**src/rtl/eth_tx_arbiter.sv**
```systemverilog
// ============================================================================
// eth_tx_arbiter : frame-granular 3:1 AXI-stream arbiter for the 10G MAC TX path
//                  (ARP / ICMP / UDP sources) with a mid-frame stall watchdog.
// Revision 1.0   : initial release
// ============================================================================
`timescale 1ns/1ps
`default_nettype none

module eth_tx_arbiter #(
   parameter int STALL_LIMIT  = 256,
   parameter int CNT_W        = 16,
   parameter int ARP_PRIORITY = 0
) (
   input  logic             i_clk,
   input  logic             i_reset,
   input  logic             i_s0_tvalid,
   input  logic [63:0]      i_s0_tdata,
   input  logic [7:0]       i_s0_tkeep,
   input  logic             i_s0_tlast,
   output logic             o_s0_tready,
   input  logic             i_s1_tvalid,
   input  logic [63:0]      i_s1_tdata,
   input  logic [7:0]       i_s1_tkeep,
   input  logic             i_s1_tlast,
   output logic             o_s1_tready,
   input  logic             i_s2_tvalid,
   input  logic [63:0]      i_s2_tdata,
   input  logic [7:0]       i_s2_tkeep,
   input  logic             i_s2_tlast,
   output logic             o_s2_tready,
   output logic             o_m_tvalid,
   output logic [63:0]      o_m_tdata,
   output logic [7:0]       o_m_tkeep,
   output logic             o_m_tlast,
   output logic             o_m_tuser,
   input  logic             i_m_tready,
   output logic [2:0]       o_grant,
   output logic             o_busy,
   output logic [CNT_W-1:0] o_frame_cnt_0,
   output logic [CNT_W-1:0] o_frame_cnt_1,
   output logic [CNT_W-1:0] o_frame_cnt_2,
   output logic [CNT_W-1:0] o_abort_cnt
);

   localparam logic [1:0] S_IDLE  = 2'd0;
   localparam logic [1:0] S_XFER  = 2'd1;
   localparam logic [1:0] S_ABORT = 2'd2;
   localparam logic [1:0] S_DRAIN = 2'd3;

   localparam logic [15:0]      STALL_LAST = 16'(STALL_LIMIT - 1);
   localparam logic [CNT_W-1:0] CNT_ONE    = CNT_W'(1);

   logic [1:0]       state;
   logic [2:0]       grant;
   logic [1:0]       gsel;
   logic [1:0]       last_grant;
   logic [15:0]      stall_cnt;
   logic [CNT_W-1:0] frame_cnt [3];
   logic [CNT_W-1:0] abort_cnt;

   logic [2:0]       req;
   logic [1:0]       cand1;
   logic [1:0]       cand2;
   logic [1:0]       pick;
   logic             pick_vld;

   logic             sel_tvalid;
   logic [63:0]      sel_tdata;
   logic [7:0]       sel_tkeep;
   logic             sel_tlast;
   logic [2:0]       src_ready;

   function automatic logic [1:0] rr_next(input logic [1:0] p);
      return (p == 2'd2) ? 2'd0 : p + 2'd1;
   endfunction

   assign req = {i_s2_tvalid, i_s1_tvalid, i_s0_tvalid};

   // Round-robin search starts one past the last owner; ARP may pre-empt it.
   always_comb begin
      cand1    = rr_next(last_grant);
      cand2    = rr_next(cand1);
      pick     = 2'd0;
      pick_vld = 1'b1;
      if (ARP_PRIORITY != 0 && req[0]) begin
         pick = 2'd0;
      end else if (req[cand1]) begin
         pick = cand1;
      end else if (req[cand2]) begin
         pick = cand2;
      end else if (req[last_grant]) begin
         pick = last_grant;
      end else begin
         pick_vld = 1'b0;
      end
   end

   always_comb begin
      sel_tvalid = 1'b0;
      sel_tdata  = 64'd0;
      sel_tkeep  = 8'd0;
      sel_tlast  = 1'b0;
      case (gsel)
         2'd0: begin
            sel_tvalid = i_s0_tvalid;
            sel_tdata  = i_s0_tdata;
            sel_tkeep  = i_s0_tkeep;
            sel_tlast  = i_s0_tlast;
         end
         2'd1: begin
            sel_tvalid = i_s1_tvalid;
            sel_tdata  = i_s1_tdata;
            sel_tkeep  = i_s1_tkeep;
            sel_tlast  = i_s1_tlast;
         end
         2'd2: begin
            sel_tvalid = i_s2_tvalid;
            sel_tdata  = i_s2_tdata;
            sel_tkeep  = i_s2_tkeep;
            sel_tlast  = i_s2_tlast;
         end
         default: begin
         end
      endcase
   end

   always_comb begin
      o_m_tvalid = 1'b0;
      o_m_tdata  = 64'd0;
      o_m_tkeep  = 8'd0;
      o_m_tlast  = 1'b0;
      o_m_tuser  = 1'b0;
      src_ready  = 3'b000;
      case (state)
         S_XFER: begin
            o_m_tvalid      = sel_tvalid;
            o_m_tdata       = sel_tdata;
            o_m_tkeep       = sel_tkeep;
            o_m_tlast       = sel_tlast;
            src_ready[gsel] = i_m_tready;
         end
         S_ABORT: begin
            // Error-marked terminator so the MAC discards the truncated frame.
            o_m_tvalid = 1'b1;
            o_m_tkeep  = 8'h01;
            o_m_tlast  = 1'b1;
            o_m_tuser  = 1'b1;
         end
         S_DRAIN: begin
            src_ready[gsel] = 1'b1;
         end
         default: begin
         end
      endcase
   end

   always_ff @(posedge i_clk) begin
      if (i_reset) begin
         state        <= S_IDLE;
         grant        <= 3'b000;
         gsel         <= 2'd0;
         last_grant   <= 2'd2;
         stall_cnt    <= 16'd0;
         frame_cnt[0] <= '0;
         frame_cnt[1] <= '0;
         frame_cnt[2] <= '0;
         abort_cnt    <= '0;
      end else begin
         case (state)
            S_IDLE: begin
               stall_cnt <= 16'd0;
               if (pick_vld) begin
                  grant <= 3'b001 << pick;
                  gsel  <= pick;
                  state <= S_XFER;
               end
            end
            S_XFER: begin
               if (sel_tvalid && i_m_tready && sel_tlast) begin
                  frame_cnt[gsel] <= frame_cnt[gsel] + CNT_ONE;
                  last_grant      <= gsel;
                  grant           <= 3'b000;
                  stall_cnt       <= 16'd0;
                  state           <= S_IDLE;
               end else if (!sel_tvalid) begin
                  if (stall_cnt == STALL_LAST) begin
                     stall_cnt <= 16'd0;
                     state     <= S_ABORT;
                  end else begin
                     stall_cnt <= stall_cnt + 16'd1;
                  end
               end else begin
                  stall_cnt <= 16'd0;
               end
            end
            S_ABORT: begin
               if (i_m_tready) begin
                  abort_cnt <= abort_cnt + CNT_ONE;
                  state     <= S_DRAIN;
               end
            end
            S_DRAIN: begin
               if (sel_tvalid && sel_tlast) begin
                  last_grant <= gsel;
                  grant      <= 3'b000;
                  state      <= S_IDLE;
               end
            end
            default: begin
               state <= S_IDLE;
            end
         endcase
      end
   end

   assign o_s0_tready   = src_ready[0];
   assign o_s1_tready   = src_ready[1];
   assign o_s2_tready   = src_ready[2];
   assign o_grant       = grant;
   assign o_busy        = (state != S_IDLE);
   assign o_frame_cnt_0 = frame_cnt[0];
   assign o_frame_cnt_1 = frame_cnt[1];
   assign o_frame_cnt_2 = frame_cnt[2];
   assign o_abort_cnt   = abort_cnt;

endmodule

`default_nettype wire
```
**config.mk**
```make
export PLATFORM = asap7
export DESIGN_NAME = eth_tx_arbiter
export DESIGN_NICKNAME = d
export VERILOG_FILES = /design/src/rtl/eth_tx_arbiter.sv
export SDC_FILE = /design/constraint.sdc
export NUM_CORES = 1
export LEC_CHECK = 0
export ABC_AREA = 1
export CELL_PAD_IN_SITES_DETAIL_PLACEMENT = 1
export CELL_PAD_IN_SITES_GLOBAL_PLACEMENT = 2
export CORE_ASPECT_RATIO = 0.7
export CORE_MARGIN = 2.5
export CORE_UTILIZATION = 37
export CORNER = BC
export CTS_BUF_LIST = BUFx16f_ASAP7_75t_R
export DETAILED_ROUTE_END_ITERATION = 10
export DONT_BUFFER_PORTS = 1
export PLACE_DENSITY_LB_ADDON = 0.1
export SLEW_MARGIN = 30
export SYNTH_ARGS = -nofsm -noshare
export SYNTH_HDL_FRONTEND = slang
export SYNTH_SLANG_ARGS = --single-unit
```
**constraint.sdc**
```tcl
# times in ps, capacitances in fF
create_clock -name i_clk -period 330 [get_ports i_clk]
set_input_delay 99 -clock i_clk [delete_from_list [all_inputs] [get_ports i_clk]]
set_output_delay 99 -clock i_clk [all_outputs]
set_load 1 [all_outputs]
```
==> impl_results.md, run 1 <==
- IO buf count: 0
- DPL Wire Length: approximately 3200 um
- Hold buffers post-CTS: 0
- Area of the core: between 200 and 300 um2
- Initial DRC count: ~160
- Synth top area share: 0.2533
- Clk Latency, worst-skew pair: 40 ps
- Slew headroom: 0.7278
- First-pass iteration count of the detailed router: 4
- First-pass GRT wire length: between 5000 and 6000 um
- Nets: ~1100
- Synth Register Bits: between 90 and 100
- CTS tree: built
- Hold Fails Final Rpt: 0
- Largest net degree at the start of global routing: between 70 and 80
- Final min period: about 320 ps
- Maximum clock rate: around 3 GHz
- Initial core utilization: 0.3797
- CP endpoint kind: primary output
- Non-filler instance count after layout: between 900 and 1000
- Overall power: 1.734 mW
- Cell area power density: roughly 16000 nW/um2
- Die height: about 19 um
- CP Max Fanout: 23
- Via Count: 8160
- RSZ-0062 raised after global routing: true
- Yosys top cell by area: DFFHQNx1
- CTS Buffer Depth: 2
- Max rail drop VDD: 3882 uV
- Top-count cell post-synth: INVx1
- Final antenna-violating net count: 0
- Critical path's largest stage delay: 54 ps
- Skew final: 4.064 ps
- Cell Area, Placed: roughly 110 um2
- IO Pins: about 370
- Register area share after synthesis: 0.2533
- TritonCTS buffer count: 9
- GRT Overall Usage: 0.09010
- Synth top cells by count: 113 x INVx1, 91 x DFFHQNx1, 85 x AO21x1
- YS warnings: 2
- Layout cell share with drive strength beyond 1: 0.2354
- # diodes: 0
- Mean Syn Cell Area: about 0.12 um2
- Max-capacitance violation count: 0
- Most used DFF post-synth: DFFHQNx1
- TNS Setup: 0 ps
- Fin. max-slew vios: 0
- Syn Nets: 1127
- Grt total ovfl: 0
- Ys async rst share: 0
- CP Launch Type: flip-flop
- Synth-to-Final Area Change: 4.454%
- Design Area, Final: 109.4 um2
- Placer Congestion: 0.5915
- Worst EP required: ~230 ps
- Pleak: between 60 and 70 nW
- Cell count after synthesis: about 900
- FP Rows: 51
- Clock-pin slew on the worst setup and hold paths: ~11 ps
- Final setup fails: 0
- DR WL/cell: approximately 3.8 um
- Crit-path slowest cell: DFFHQNx2
- Die ar.: approximately 480 um2
- Fin util: 0.3966
- Final Cycle Share: 0.9804
- Place WS: 29.22 ps
- Drt drc: 0
- Number of global-route vias before repair: around 8000
- Vias per std cell: approximately 8.2
- Clk sink count: between 90 and 100
- Detailed Route WL: 3768 um
- Placed insts: approximately 970
- # H-tree levels: 3
- Root Driver: BUFx16f
- Post-Syn Area: 104.8 um2
- Outcome: completed
- Distinct cells, synth: 36
- Die X: approximately 25 um
- Worst Hold Class: reg -> reg
- Arr. time, crit path: 225 ps
- CP cell instances: NAND2x2 > INVx4 > BUFx6f > AO22x1 > AO21x1 > AND2x2
- Synth area leaders: DFFHQNx1 25%, AO22x1 11%, AO21x1 7.1%, AND2x2 6.4%, NAND2x1 6.3%
- Hold_ws: roughly 37 ps
- Setup CP Type: reg -> out
- Worst slew pin tran: roughly 87 ps
- Setup ws final: 6.480 ps
==> where the power goes <==
part	switching, mW	total [mW]	internal [mW]
clock	0.171	0.423	0.252
combinational	0.481	0.841	0.359
sequential	0.0205	0.470	0.450
==> layer usage <==
metal | wire [um] | part of all wire | GRT usage | up-vias
M7 | 0 | 0 | 0 | -
M6 | 0 | 0 | 0 | 2
M5 | 595 | 0.16 | 0.07490 | 6
M4 | 603 | 0.16 | 0.07798 | 324
M3 | 1446 | 0.38 | 0.1504 | 620
M2 | 1121 | 0.30 | 0.1497 | 4197
M1 | - | - | - | 3011
==> critical path, delay by kind of cell, from the launching register on <==
kind,cells,cell delay (ps)
compound gates,2,42
flops,1,54
buf+inv,2,39
simple gates,2,37
==> flip-flops by register name, indices dropped and copies added, names as in the netlist, named ones only <==
signal,count
stall_cnt,16
o_grant,3
o_abort_cnt,16
last_grant,2
frame_cnt,48
state,2
gsel,2
==> final cells by class <==
| class | instances | area (um2) |
|---|---|---|
| clock buffer | 9 | 2.887 |
| clock inverter | 5 | 0.2916 |
| fill | 1687 | 166.4 |
| inverter | 122 | 5.584 |
| multi-input combinational | 636 | 68.29 |
| sequential | 91 | 26.56 |
| tap | 102 | 2.974 |
| timing repair buffer | 25 | 2.829 |
==> worst paths after layout <==
kind	start	end	slack, ps	cells after the start
max	gsel[1]	o_m_tdata[1]	6	6
min	frame_cnt[2][13]	frame_cnt[2][13]	37	1
max reg2reg	gsel[1]	frame_cnt[1][14]	52	12
min reg2reg	frame_cnt[2][13]	frame_cnt[2][13]	37	1
==> cells by family after synthesis <==
family	Yosys count	share of synthesized area
AO/OA/AOI/OAI	312	0.3385
XOR/XNOR	13	0.01990
AND/OR/NAND/NOR	311	0.2928
buffers and inverters	175	0.09548
flip-flops	91	0.2533
==> timing repair <==
action	CTS	global route
setup buffers	0	2
setup endpoints to repair	29	55
resized for setup	2	5
==> placed cells by master, fill, tap and decap left out, drive strengths merged <==
cell type | netlist | routed
AND2 | 77 | 77
AND3 | 40 | 40
AND4 | 5 | 5
AO21 | 85 | 85
AO22 | 96 | 96
AO32 | 1 | 1
AOI21 | 34 | 34
AOI22 | 1 | 1
AOI221 | 1 | 1
BUF | 53 | 34
DFFHQN | 91 | 91
INV | 122 | 127
NAND2 | 90 | 90
NAND3 | 17 | 17
NOR2 | 64 | 64
NOR3 | 12 | 12
OA21 | 30 | 30
OA211 | 5 | 5
OA22 | 1 | 1
OAI21 | 49 | 49
OAI22 | 9 | 9
OR2 | 2 | 2
OR3 | 2 | 2
OR4 | 1 | 1
OR5 | 1 | 1
XNOR2 | 1 | 1
XOR2 | 12 | 12
Note: power is estimated with default switching activity, not from simulation.
==> inputs of run 2 (changes only) <==
- REMOVE_ABC_BUFFERS: default -> 1
==> run 2 against run 1 <==
  * First-iteration DRC count decreased by 9.9%
  * Register-to-register slack got worse by 9 ps
  * Die area unchanged
  * Via count is 2.4% higher
  * Critical path depth is the same
  * Utilization rose by 0.51 points
  * Clock skew shrank 0.65 ps
  * Sequential power is essentially flat
  * Global-route usage increased by 0.40 points
  * Non-clock buffer count decreased by 1
  * Cell count is 0.10% higher
  * Total power rose by 5.6%
  * Critical path type unchanged
  * Critical endpoint is now o_m_tdata[29]
==> impl_results.md, run 2 (synthesized netlist as in run 1, its figures left out) <==
- Setup CP Type: reg -> out
- Nets: around 1100
- Final setup fails: 0
- Non-filler instance count after layout: ~1000
- Placer Congestion: 0.6119
- FP Rows: 51
- DR WL/cell: about 4 um
- IO Pins: between 300 and 400
- # diodes: 0
- Critical Path Source: gsel[0]
- # H-tree levels: 3
- Worst slew pin tran: just over 90 ps
- Hold Fails Final Rpt: 0
- Cell area power density: roughly 17000 nW/um2
- CP Max Fanout: 36
- Drt drc: 0
- Place WS: approximately 29 ps
- CTS tree: built
- Die ar.: around 480 um2
- Die X: 25.11 um
- TritonCTS buffer count: 9
- Start point of the worst hold path: o_grant[0]
- RSZ-0062 raised after global routing: false
- M4 Routed Length: approximately 750 um
- Number of global-route vias before repair: around 8100
- CP endpoint kind: primary output
- Wire length on M3: between 1500 and 2000 um
- Skew final: between 3 and 4 ps
- Most common cell after layout, fill and taps aside: INVx1
- Cell internal pwr: between 1 and 1.5 mW
- Most frequent cells in the layout: 113 x INVx1, 89 x DFFHQNx1, 85 x AO21x1
- Clk sink count: just over 90
- Register area: 26.56 um2
- Filler cells: between 1500 and 2000
- Placed insts: between 900 and 1000
- Via Count: between 8000 and 9000
- First-pass iteration count of the detailed router: 4
- Vias per std cell: 8.435
- Setup ws final: around 5.3 ps
- First-pass GRT wire length: roughly 5400 um
- Area of the core: 275.9 um2
- Initial core utilization: 0.3797
- Critical path's largest stage delay: 48 ps
- Hold buffers post-CTS: 0
- Largest net degree at the start of global routing: 52
- CP cell instances: BUFx3 > AND2x4 > BUFx12f > AO22x1 > AO21x1 > AND2x2
- DPL Wire Length: 3311 um
- Worst EP required: roughly 230 ps
- IO buf count: 0
- Fin util: 0.4018
- Detailed Route WL: approximately 4000 um
- Reg-to-Reg Start: gsel[1]
- Reg power frac: 0.256
- Logic pwr share: 0.462
- Root Driver: BUFx16f
- CTS Buffer Depth: 2
- Cell Area, Placed: 105.3 um2
- Design Area, Final: 110.8 um2
- Cell family with the largest share of critical-path delay: flip-flops
- Max-capacitance violation count: 0
- Clock power share: 0.282
- Arr. time, crit path: approximately 230 ps
- Hold_ws: 36.60 ps
- Synth-to-Final Area Change: 5.804%
- Fin. max-slew vios: 0
- Max reg flops: 48
- Final Cycle Share: 0.9838
- Most flops, register: frame_cnt
- Clock-pin slew on the worst setup and hold paths: 11 ps
- Final antenna-violating net count: 0
- CP Launch Type: flip-flop
- Net Sw Power: around 0.7 mW
- Slew headroom: 0.7134
- Multi-input logic area: about 68 um2
- Buf+Inv Stages, Crit Path: 2
- M2 wire length: ~1200 um
- GRT Overall Usage: 0.09409
- Sw frac: 0.3881
- Max rail drop VDD: between 4000 and 5000 uV
- Grt total ovfl: 0
- Crit-path slowest cell: DFFHQNx2
- Initial DRC count: ~150
- Pleak: slightly below 70 nW
- Layout cell share with drive strength beyond 1: 0.2418
- Die height: about 19 um
- Worst Hold Class: reg -> reg
- Maximum clock rate: just over 3 GHz
- Clk Latency, worst-skew pair: roughly 40 ps
- Final min period: 324.7 ps
- Outcome: completed
run 2: cell count changes in the layout (fill, tap and decap cells not counted), moves of 2 or more:
cell,before,now
AO22x1,83,81
BUFx3,16,18
INVx1,115,113
INVx5,0,2
CKINVDCx5p33,0,2
BUFx16f,9,11
BUFx6f,8,4
AO22x2,13,15
run 2: worst reg2reg max path, delay by kind of cell (launching register included):
kind	cells	stage delay, ps
flops	1	57
buf+inv	4	64
compound gates	2	41
simple gates	8	114
run 2: repair_timing:
action / 4_1_cts / 5_1_grt
pin swaps: 0 / 4
setup buffers: 2 / 4
cloned: 0 / 0
gates resized for setup: 3 / 7
setup endpoints to repair: 53 / 37
run 2: stage by stage:
| step | TNS (ps) | total power [mW] |
|---|---|---|
| after global routing | 0 | 1.897 |
| final | 0 | 1.831 |
| after detailed placement | 0 | 1.321 |
| after CTS | 0 | 1.836 |
| after global placement | 0 | 1.316 |
| after floorplan | -7867 | 1.208 |
run 2: power by group through the flow:
stage	registers (mW)	logic [mW]	clock network [mW]
after detailed placement	0.481	0.839	0
final	0.469	0.846	0.516
after CTS	0.469	0.845	0.522
after global routing	0.469	0.891	0.537
after floorplan	0.503	0.704	0
after global placement	0.481	0.835	0
run 2: metal layers:
layer  part of all wire  track usage  vias to the layer above
M3                 0.40       0.1647                      704
M6               0.0010            0                        0
M5                0.092      0.04957                        4
M4                 0.19      0.09516                      249
M7                    0            0                        -
M2                 0.31       0.1597                     4391
M1                    -            -                     3011
run 2: area by class of cell:
class	instances	area share
Clock buffer	11	0.03183
Clock inverter	5	0.01052
Inverter	122	0.05051
Multi-Input combinational cell	636	0.6169
Sequential cell	91	0.2397
Tap cell	102	0.02684
Timing Repair Buffer	24	0.02368
run 2: worst paths after layout:
kind | end | slack [ps] | depth (start not counted)
max reg2reg | frame_cnt[0][13] | 43 | 14
max | o_m_tdata[29] | 5 | 6
min reg2reg | o_grant[0] | 37 | 1
min | o_grant[0] | 37 | 1
==> inputs of run 3 (changes only) <==
- MAX_ROUTING_LAYER: default -> M5
==> run 3 against run 2 <==
  * Hold slack hardly changed
  * Sequential share of layout area is 0.14 points higher
  * Sequential power hardly changed
  * Fmax is 0.31% lower
  * Die area stayed put
==> impl_results.md, run 3 (synthesized netlist as in run 1, its figures left out) <==
- First-pass iteration count of the detailed router: 4
- Number of global-route vias before repair: about 8000
- IO buf count: 0
- Worst Hold Class: reg -> reg
- Reg-to-reg endpoint: frame_cnt[2][12]
- GRT Overall Usage: 0.1209
- Maximum clock rate: just over 3 GHz
- Worst EP required: 231 ps
- Max rail drop VDD: 6043 uV
- Die ar.: about 480 um2
- Hold Fails Final Rpt: 0
- Final min period: 325.7 ps
- Via Count: 8093
- Final antenna-violating net count: 0
- Area of the core: 275.9 um2
- Sw frac: 0.3864
- Worst slew pin tran: around 89 ps
- Placer Congestion: 0.6826
- CP cell instances: NAND2x2 > INVx8 > AO22x1 > AO21x1 > AND2x2
- Buf+Inv Stages, Crit Path: 1
- Overall power: approximately 1.8 mW
- Net Sw Power: approximately 0.7 mW
- Nets: approximately 1100
- Largest net degree at the start of global routing: 60
- Worst path depth: 5
- # H-tree levels: 3
- Final setup fails: 0
- FP Rows: ~50
- Clock power share: 0.279
- Clk Latency, worst-skew pair: roughly 40 ps
- Cell area power density: 16460 nW/um2
- Grt total ovfl: 0
- CP endpoint kind: primary output
- Setup CP Type: reg -> out
- Max reg flops: 48
- CP Launch Type: flip-flop
- Die X: 25.11 um
- Detailed Route WL: a little under 4000 um
- Cell family with the largest share of critical-path delay: flip-flops
- Final Cycle Share: 0.9869
- DR WL/cell: 3.916 um
- Skew final: approximately 3.4 ps
- Initial core utilization: 0.3797
- Die height: around 19 um
- Critical path's largest stage delay: between 50 and 60 ps
- Start point of the worst hold path: o_grant[0]
- Non-filler instance count after layout: 988
- Outcome: completed
- Vias per std cell: 8.191
- # diodes: 0
- Drt drc: 0
- Clk sink count: 91
- RSZ-0062 raised after global routing: false
- CTS Buffer Depth: 2
- Synth-to-Final Area Change: 5.192%
- Fin util: 0.3995
- Reg power frac: 0.259
- Logic pwr share: 0.462
- Arr. time, crit path: between 200 and 250 ps
- Initial DRC count: around 210
- Slew headroom: 0.7232
- Fin. max-slew vios: 0
- Crit-path slowest cell: DFFHQNx2
- Layout cell share with drive strength beyond 1: 0.2415
- IO Pins: ~370
- End of the critical path: o_m_tdata[31]
- R2R Setup Slk: 48 ps
- Root Driver: BUFx16f
- Most flops, register: frame_cnt
- DPL Wire Length: approximately 3300 um
- Cell internal pwr: 1.113 mW
- CP Max Fanout: between 50 and 60
- Pleak: about 68 nW
- Clock-pin slew on the worst setup and hold paths: approximately 11 ps
- CTS tree: built
- First-pass GRT wire length: ~5400 um
- Critical Path Source: gsel[1]
- Max-capacitance violation count: 0
- TritonCTS buffer count: 9
- Placed insts: ~970
- Most frequent cells in the layout: 114 x INVx1, 89 x DFFHQNx1, 85 x AO21x1
- Most common cell after layout, fill and taps aside: INVx1
- Reg2Reg Depth: 10
-- run 3: metal layers --
| layer | wire [um] | GRT usage |
|---|---|---|
| M2 | 1270 | 0.1664 |
| M3 | 1551 | 0.1639 |
| M4 | 686 | 0.08577 |
| M5 | 360 | 0.04642 |
| M6 | 0 | - |
| M7 | 0 | - |
-- run 3: how the worst min path moves through the flow --
stage,end,slack [ps],depth (start not counted)
floorplan,frame_cnt[2][13],35,1
global placement,frame_cnt[2][13],36,1
detailed placement,frame_cnt[2][13],36,1
CTS,frame_cnt[2][13],37,1
global route,frame_cnt[2][13],37,1
finish,o_grant[0],37,1
-- run 3: power by group through the flow --
stage / clock network [mW] / logic (mW) / registers [mW]
global placement: 0 / 0.828 / 0.481
finish: 0.506 / 0.838 / 0.470
CTS: 0.512 / 0.842 / 0.470
floorplan: 0 / 0.704 / 0.503
global route: 0.525 / 0.885 / 0.471
detailed placement: 0 / 0.834 / 0.481
-- run 3: area by class of cell --
class	count	area [um2]
Sequential cell	91	26.56
Multi-Input combinational cell	636	68.45
Timing Repair Buffer	21	2.158
Clock inverter	5	0.8602
Clock buffer	11	3.528
Tap cell	102	2.974
Fill cell	1670	165.7
Inverter	122	5.657
-- run 3: what timing repair did --
action | 4_1_cts | 5_1_grt
setup endpoints to repair | 57 | 50
hold buffers | 0 | 0
setup buffers | 3 | 2
pin swaps | 1 | 5
gates resized for setup | 9 | 8
-- run 3: through the flow --
| stage | hold WS (ps) | TNS (ps) | setup slack (ps) | area (um2) |
|---|---|---|---|---|
| after floorplan | 35.14 | -7867 | -78.52 | 100.3 |
| after global placement | 36.40 | 0 | 19.20 | 104.9 |
| after detailed placement | 36.00 | 0 | 7.467 | 104.9 |
| after CTS | 36.95 | 0 | 1.212 | 109.8 |
| after global routing | 37.41 | 0 | 0.4527 | 110.2 |
| final | 36.65 | 0 | 4.338 | 110.2 |
